==> config.mk <==
export PLATFORM = asap7
export DESIGN_NAME = regfile_sb
export DESIGN_NICKNAME = d
export VERILOG_FILES = /design/src/rtl/regfile_sb.sv
export SDC_FILE = /design/constraint.sdc
export NUM_CORES = 2
export LEC_CHECK = 0
export BUFFER_PORTS_ARGS = -buffer_cell BUFx3_ASAP7_75t_R
export CAP_MARGIN = 5
export CORE_ASPECT_RATIO = 0.75
export CORE_MARGIN = 0.75
export CORE_UTILIZATION = 54
export CORNER = BC
export DETAILED_ROUTE_END_ITERATION = 12
export PLACE_DENSITY = 0.73
export SYNTH_ARGS = -nofsm -noshare
export SYNTH_HDL_FRONTEND = slang
export SYNTH_SLANG_ARGS = --single-unit
==> constraint.sdc <==
# times in ps, capacitances in fF
create_clock -name clk_i -period 2560 [get_ports clk_i]
set_clock_uncertainty 15 [all_clocks]
set_input_delay 256 -clock clk_i [delete_from_list [all_inputs] [get_ports clk_i]]
set_output_delay 256 -clock clk_i [all_outputs]
set_load 1 [all_outputs]
==> src/rtl/regfile_sb.sv <==
// Integer register file with a load scoreboard: execute write port A, load write-back port B
// with RISC-V load extension, combinational bypass, and per-register pending-load tracking.
module regfile_sb #(
    parameter int unsigned XLEN = 32,
    parameter int unsigned NREG = 32,
    parameter int unsigned NRP  = 2,
    localparam int unsigned AW  = $clog2(NREG),
    localparam int unsigned CW  = $clog2(NREG + 1)
) (
    input  logic                  clk_i,
    input  logic                  rst_i,
    input  logic [NRP*AW-1:0]     rd_addr_i,
    output logic [NRP*XLEN-1:0]   rd_data_o,
    output logic [NRP-1:0]        rd_busy_o,
    input  logic                  wa_en_i,
    input  logic [AW-1:0]         wa_addr_i,
    input  logic [XLEN-1:0]       wa_data_i,
    input  logic                  wb_en_i,
    input  logic [AW-1:0]         wb_addr_i,
    input  logic [XLEN-1:0]       wb_data_i,
    input  logic [2:0]            wb_funct3_i,
    input  logic                  iss_en_i,
    input  logic [AW-1:0]         iss_addr_i,
    output logic                  iss_ready_o,
    output logic [NREG-1:0]       busy_o,
    output logic [CW-1:0]         pend_cnt_o,
    output logic                  ld_err_o
);

    logic [XLEN-1:0] regs [NREG];
    logic [XLEN-1:0] wb_ext;
    logic            f3_legal;
    logic            wa_wr;
    logic            wb_wr;
    logic            iss_fire;
    logic            cnt_up;
    logic            cnt_dn;
    logic [NREG-1:0] busy_d;

    // Load data extension selected by funct3; 64-bit-only encodings are illegal at XLEN=32.
    always_comb begin
        wb_ext   = wb_data_i;
        f3_legal = 1'b1;
        case (wb_funct3_i)
            3'b000: wb_ext = XLEN'($signed(wb_data_i[7:0]));
            3'b001: wb_ext = XLEN'($signed(wb_data_i[15:0]));
            3'b010: wb_ext = XLEN'($signed(wb_data_i[31:0]));
            3'b011: f3_legal = (XLEN == 64);
            3'b100: wb_ext = XLEN'(wb_data_i[7:0]);
            3'b101: wb_ext = XLEN'(wb_data_i[15:0]);
            3'b110: begin
                wb_ext   = XLEN'(wb_data_i[31:0]);
                f3_legal = (XLEN == 64);
            end
            default: f3_legal = 1'b0;
        endcase
    end

    always_comb begin
        wa_wr       = wa_en_i && (wa_addr_i != '0);
        wb_wr       = wb_en_i && f3_legal && (wb_addr_i != '0);
        iss_ready_o = !(busy_o[iss_addr_i] && !(wb_wr && (wb_addr_i == iss_addr_i)));
        iss_fire    = iss_en_i && iss_ready_o && (iss_addr_i != '0);
    end

    // Scoreboard next state: clear on load write-back, then set on issue so set wins.
    always_comb begin
        busy_d = busy_o;
        if (wb_wr) begin
            busy_d[wb_addr_i] = 1'b0;
        end
        if (iss_fire) begin
            busy_d[iss_addr_i] = 1'b1;
        end
        cnt_up = iss_fire && !busy_o[iss_addr_i];
        cnt_dn = wb_wr && busy_o[wb_addr_i] && !(iss_fire && (iss_addr_i == wb_addr_i));
    end

    always_ff @(posedge clk_i or posedge rst_i) begin
        if (rst_i) begin
            busy_o     <= '0;
            pend_cnt_o <= '0;
            ld_err_o   <= 1'b0;
        end else begin
            busy_o     <= busy_d;
            pend_cnt_o <= pend_cnt_o + CW'(cnt_up) - CW'(cnt_dn);
            ld_err_o   <= wb_en_i && !f3_legal;
        end
    end

    // Port A is applied last so it wins a same-address collision with port B.
    always_ff @(posedge clk_i or posedge rst_i) begin
        if (rst_i) begin
            for (int i = 0; i < NREG; i++) begin
                regs[i] <= '0;
            end
        end else begin
            if (wb_wr) begin
                regs[wb_addr_i] <= wb_ext;
            end
            if (wa_wr) begin
                regs[wa_addr_i] <= wa_data_i;
            end
        end
    end

    // Read ports with same-cycle bypass of both write ports.
    always_comb begin
        logic [AW-1:0] ra;
        ra        = '0;
        rd_data_o = '0;
        rd_busy_o = '0;
        for (int k = 0; k < NRP; k++) begin
            ra = rd_addr_i[k*AW +: AW];
            if (ra == '0) begin
                rd_data_o[k*XLEN +: XLEN] = '0;
            end else if (wa_wr && (wa_addr_i == ra)) begin
                rd_data_o[k*XLEN +: XLEN] = wa_data_i;
            end else if (wb_wr && (wb_addr_i == ra)) begin
                rd_data_o[k*XLEN +: XLEN] = wb_ext;
            end else begin
                rd_data_o[k*XLEN +: XLEN] = regs[ra];
            end
            rd_busy_o[k] = busy_o[ra] && !(wb_wr && (wb_addr_i == ra));
        end
    end

endmodule

Word-level counts from Yosys, hierarchy flattened. Index checks and enable logic that the tools add are counted.

Register bits: 1063. Input port bits: 97. Output and inout bits: 106. Word-level logic and storage cells: 138.

Add/sub/neg operators: 2. Magnitude comparators: 12. Equal/unequal tests: 10. Muxes and demuxes: 36. Bitwise logic cells: 7. Reductions and logical operators: 36.

Operators with widths (count): 1024-bit bitwise mux (2); 1024-bit 2-to-1 mux (2); 32-bit 2-to-1 mux (14); 32-bit binary-select mux with 5-bit select (2); 32-bit demux with 5-bit select (2); 32-bit case mux with 4 select lines (1); 32-bit bitwise AND (1); 32-bit inverter (1); 32-bit bitwise OR (1); 5-bit equality test (6); 6-bit >= comparator, second input constant (4); 5-bit by 6-bit < comparator with 1-bit output, second input constant (4); 5-bit inverter with 6-bit output (4); 1-bit logical AND (22); 1-bit binary-select mux with 5-bit select (4); 5-bit nonzero test (3); 6-bit by 1-bit < comparator with 1-bit output, second input constant (2); 1-bit demux with 5-bit select (2); 5-bit by 1-bit >= comparator with 1-bit output, second input constant (2); 5-bit logical NOT (2); 1-bit logical NOT (7); 1-bit 2-to-1 mux (7); 6-bit by 1-bit adder with 6-bit output (1); 3-bit equality test, second input constant (2); 5 further kinds (5).

Logic depth before layout (Yosys ltp).
Word-level depth: 15. Gate-level depth with buffers: 15. Mapped depth without buffers: 12.

Worst setup path after synthesis. No wires, ideal clock.

Path type: input port to output port. Start: in rd_addr_i[5]. End: out rd_data_o[38]. Arrival: 457.9 ps. Path slack: 1831.1 ps. Cell stages on the path: 10. Buffers on the path: 4. Path through: BUFx2 > BUFx2 > BUFx2 > BUFx2 > NAND2x1 > OA211x2 > OR3x1 > AO33x2 > OA21x2 > OA22x2.

Longest elaborated chain between the ends: 7. Elaborated cells on any way between the ends: 12. Classes of those cells: eq/ne (2); mux (6); bitwise (1); reduce/logical (3).

RTL lines: start: declaration (line 12) `input logic [NRP*AW-1:0] rd_addr_i,`; 5-bit inverter with 6-bit output (implied by the code) (line 122) `rd_data_o[k*XLEN +: XLEN] = regs[ra];`; 32-bit binary-select mux with 5-bit select (line 122); 32-bit 2-to-1 mux (implied by the code) (2 in series) (line 122); 32-bit 2-to-1 mux (line 119) `end else if (wb_wr && (wb_addr_i == ra)) begin`; 32-bit 2-to-1 mux (line 117) `end else if (wa_wr && (wa_addr_i == ra)) begin`; 32-bit 2-to-1 mux * (line 115) `if (ra == '0) begin`; end: declaration (line 13) `output logic [NRP*XLEN-1:0] rd_data_o,`.

Every way passes the cells marked *; elsewhere a longest branch is shown, timed or not. The select of a mux whose other input is x is not followed.

Final worst setup path.
Start: in rd_addr_i[5]. End: out rd_data_o[56].

Same word-level chain as after synthesis.

==> impl_metrics.ini <==
[outcome]
outcome = complete, but fails checks
violations = max-slew violations

[yosys]
ys_types = 48
synth-simple-area-share_pct = 20.0
synth-compound-area-share_pct = 35.4
ys_seq_area_share_pct = 34.2
synth_comb_area_leader = compound AO/OA/AOI/OAI gates
synth_adder_area_share_pct = 0.0179
synth_xor_area_share_pct = 0.451
postSynthAreaPerCell_um2 = 0.125
syn-cell-area_um2 = 1140
yosysWarnings = 1
yosys_register_bits = 1030
synthCells = 9091

[clock_tree]
cts_sinks = 1030
post_cts_resized = 0
cts_tree = done
max-clock-path-buffers = 3
htree_levels = 2
cts-root-buf = BUFx16f
cts_hold_buf = 0
clk_latency_ps = 85
cts.reportedPaths.clkPinSlew_ps = 14
cts_post_setup_buffers_inserted = 0
cts_buffers = 54

[sta]
setup_viol = 0
fin_ws_ps = 1461
period_share_pct = 42.9
period_needed_ps = 1099
rsz0062_at_grt = no
slew_headroom_pct = -40.6
fmax_mhz = 910
setup_tns_ps = 0
slew_viol_final = 209
hold_violations = 0
worstMarginPinSlew_ps = 450

[placement]
place_ws_ps = 1503
hpwl_um = 25200
io_buffers = 201
place.gp.congestion = 0.642

[setup_path]
crit_buf_inv = 7
cp.depth = 12
start_kind = input pin
r2r_end = pend_cnt_o[4]$_DFF_PP0_
crit_type = input pin to output port
rrSetupSlack_ps = 2183
arrival_ps = 828
crit_top_cell = BUFx3
crit_fanout = 103
r2r-start = busy_o[5]$_DFF_PP0_
crit_chain = BUFx12 > BUFx6f > BUFx6f > BUFx16f > BUFx3 > BUFx3 > OA211x2 > OR3x1 > AO33x2 > OA21x2 > OA22x2 > BUFx3
max_stage_delay_ps = 74
crit_family = buffers and inverters
crit_slowest_cell = BUFx3
r2r_cells = 12
end_kind = output port
crit_path_start = rd_addr_i[5]
cp-endpoint = rd_data_o[56]
cp.required_ps = 2289

[cells_and_area]
n_antenna_cell = 0
layout-drive-gt1-share_pct = 33.0
multi_input_area_um2 = 638
final_common_cell = OA211x2
fin_nets = 9515
seqCellArea_um2 = 390
syn2layout_area_growth_pct = 3.38
n_fill_cell = 11000
final_cell_mix = OA211x2 (1,743), NAND2x1 (1,431), AO21x1 (1,093), DFFASRHQNx1 (1,030), TIEHIx1 (1,030)

[route]
viasPerCell = 10.5
wl_per_cell_um = 4.37
wl_um = 43200
dr_total_vias = 104000
drtIter0Drc = 4847
drt_pre_antenna_iters = 6
postRouteAntennaNets = 0
remaining_drc_errors = 0

[global_routing]
grt_first_pass_wirelength_um = 58500
grt_pass1_vias = 84200
track_usage_pct = 21.8
grt_overflow = 0
grt_max_degree = 160

[floorplanning]
rows = 147
die_h_um = 41.3
core-area_um2 = 2100
start_util_pct = 54.2
die_x_um = 54.6
dieArea_um2 = 2250
io_pins = 203

[worst_hold_path]
hold_path_class = flip-flop to flip-flop

[job]
drv_cap = 0

[power]
ir_worst_vdd_mv = 1.31
p_leak_uw = 0.621
power_density_nw_per_um2 = 2160
-- cell usage after synthesis, drive strengths merged --
cell type	number	area (µm²)
OR3	546	47.8
INV	668	29.2
AND3	67	5.88
XOR2	17	2.73
OAI21	4	0.467
OR2	145	12.7
OA211	1743	203
AO221	226	33.0
DFFASRHQN	1030	390
AOI22	1	0.146
NOR2	179	15.9
OR5	4	0.481
AOI21	3	0.350
NAND3	6	1.49
OAI22	27	3.94
XNOR2	15	2.42
FA	1	0.204
TIEHI	1	0.0437
AND5	4	0.467
AND2	158	14.4
NAND2	1439	126
AO33	128	18.7
AO31	1	0.233
OR4	7	0.744
NOR3	7	1.12
TIELO	1	0.0437
OA21	349	35.6
AND4	10	1.02
AO21	1113	97.7
OA22	64	9.33
AO32	8	0.933
BUF	1117	83.6
AOI211	2	0.350
-- cells by family after synthesis --
kind of cell / after synthesis
flip-flops: 1030
buffers and inverters: 1785
adder cells (fa/ha/maj): 1
XOR/XNOR: 32
other: 2
AND/OR/NAND/NOR: 2572
AO/OA/AOI/OAI: 3669
-- through the flow --
step           utilization, %  cells  hold slack, ps  total power, µW  area, µm²
4_1_cts                  56.0   9898            24.2             2510       1180
3_3_place_gp             54.6   9801            23.6             1940       1150
5_1_grt                  56.0   9901            25.2             2590       1180
3_5_place_dp             54.6   9801            24.0             1950       1150
2_1_floorplan               -  10100            22.4             1890       1190
6_report                 56.0   9901            24.3             2550       1180
-- worst min-delay path by stage --
stage                     cells after the start  slack (ps)                    to                 start
after detailed placement                      1          24  busy_o[20]$_DFF_PP0_  busy_o[20]$_DFF_PP0_
after CTS                                     1          24  busy_o[20]$_DFF_PP0_  busy_o[20]$_DFF_PP0_
after global placement                        1          24  busy_o[30]$_DFF_PP0_  busy_o[30]$_DFF_PP0_
final                                         1          24  busy_o[30]$_DFF_PP0_  busy_o[30]$_DFF_PP0_
after global routing                          1          25  busy_o[30]$_DFF_PP0_  busy_o[30]$_DFF_PP0_
after floorplan                               1          22  busy_o[26]$_DFF_PP0_  busy_o[26]$_DFF_PP0_
-- layer usage --
layer / up-vias / routed length (µm) / GRT usage, %
M3: 14900 / 18800 / 40.2
M5: 188 / 1830 / 5.05
M2: 55200 / 11200 / 47.2
M1: 32200 / - / -
M4: 1842 / 11200 / 15.7
M6: 13 / 216 / 0.309
M7: - / 23 / 0.0782
-- sequential cells by signal (all words and copies together) (netlist names) --
name / count
pend_cnt_o: 6
regs: 992
busy_o: 31
ld_err_o: 1
-- final cells by class --
class	instances	share of cell area (%)
multi-input cells	6274	54.1
repair buffers	358	2.87
flip-flops and latches	1030	33.1
clock buffers	83	2.44
inverters	668	2.49
well taps	443	1.10
tie cells	1031	3.82
clock inverters	14	0.0977
-- power by group --
part           internal (µW)  leakage (µW)  switching [µW]  total [µW]
Clock                    338        0.0302             235         574
Sequential               794         0.122             151         945
Combinational            595         0.468             433        1030
Total                   1730         0.621             819        2550
No activity file was read; power rests on OpenSTA's default activity.
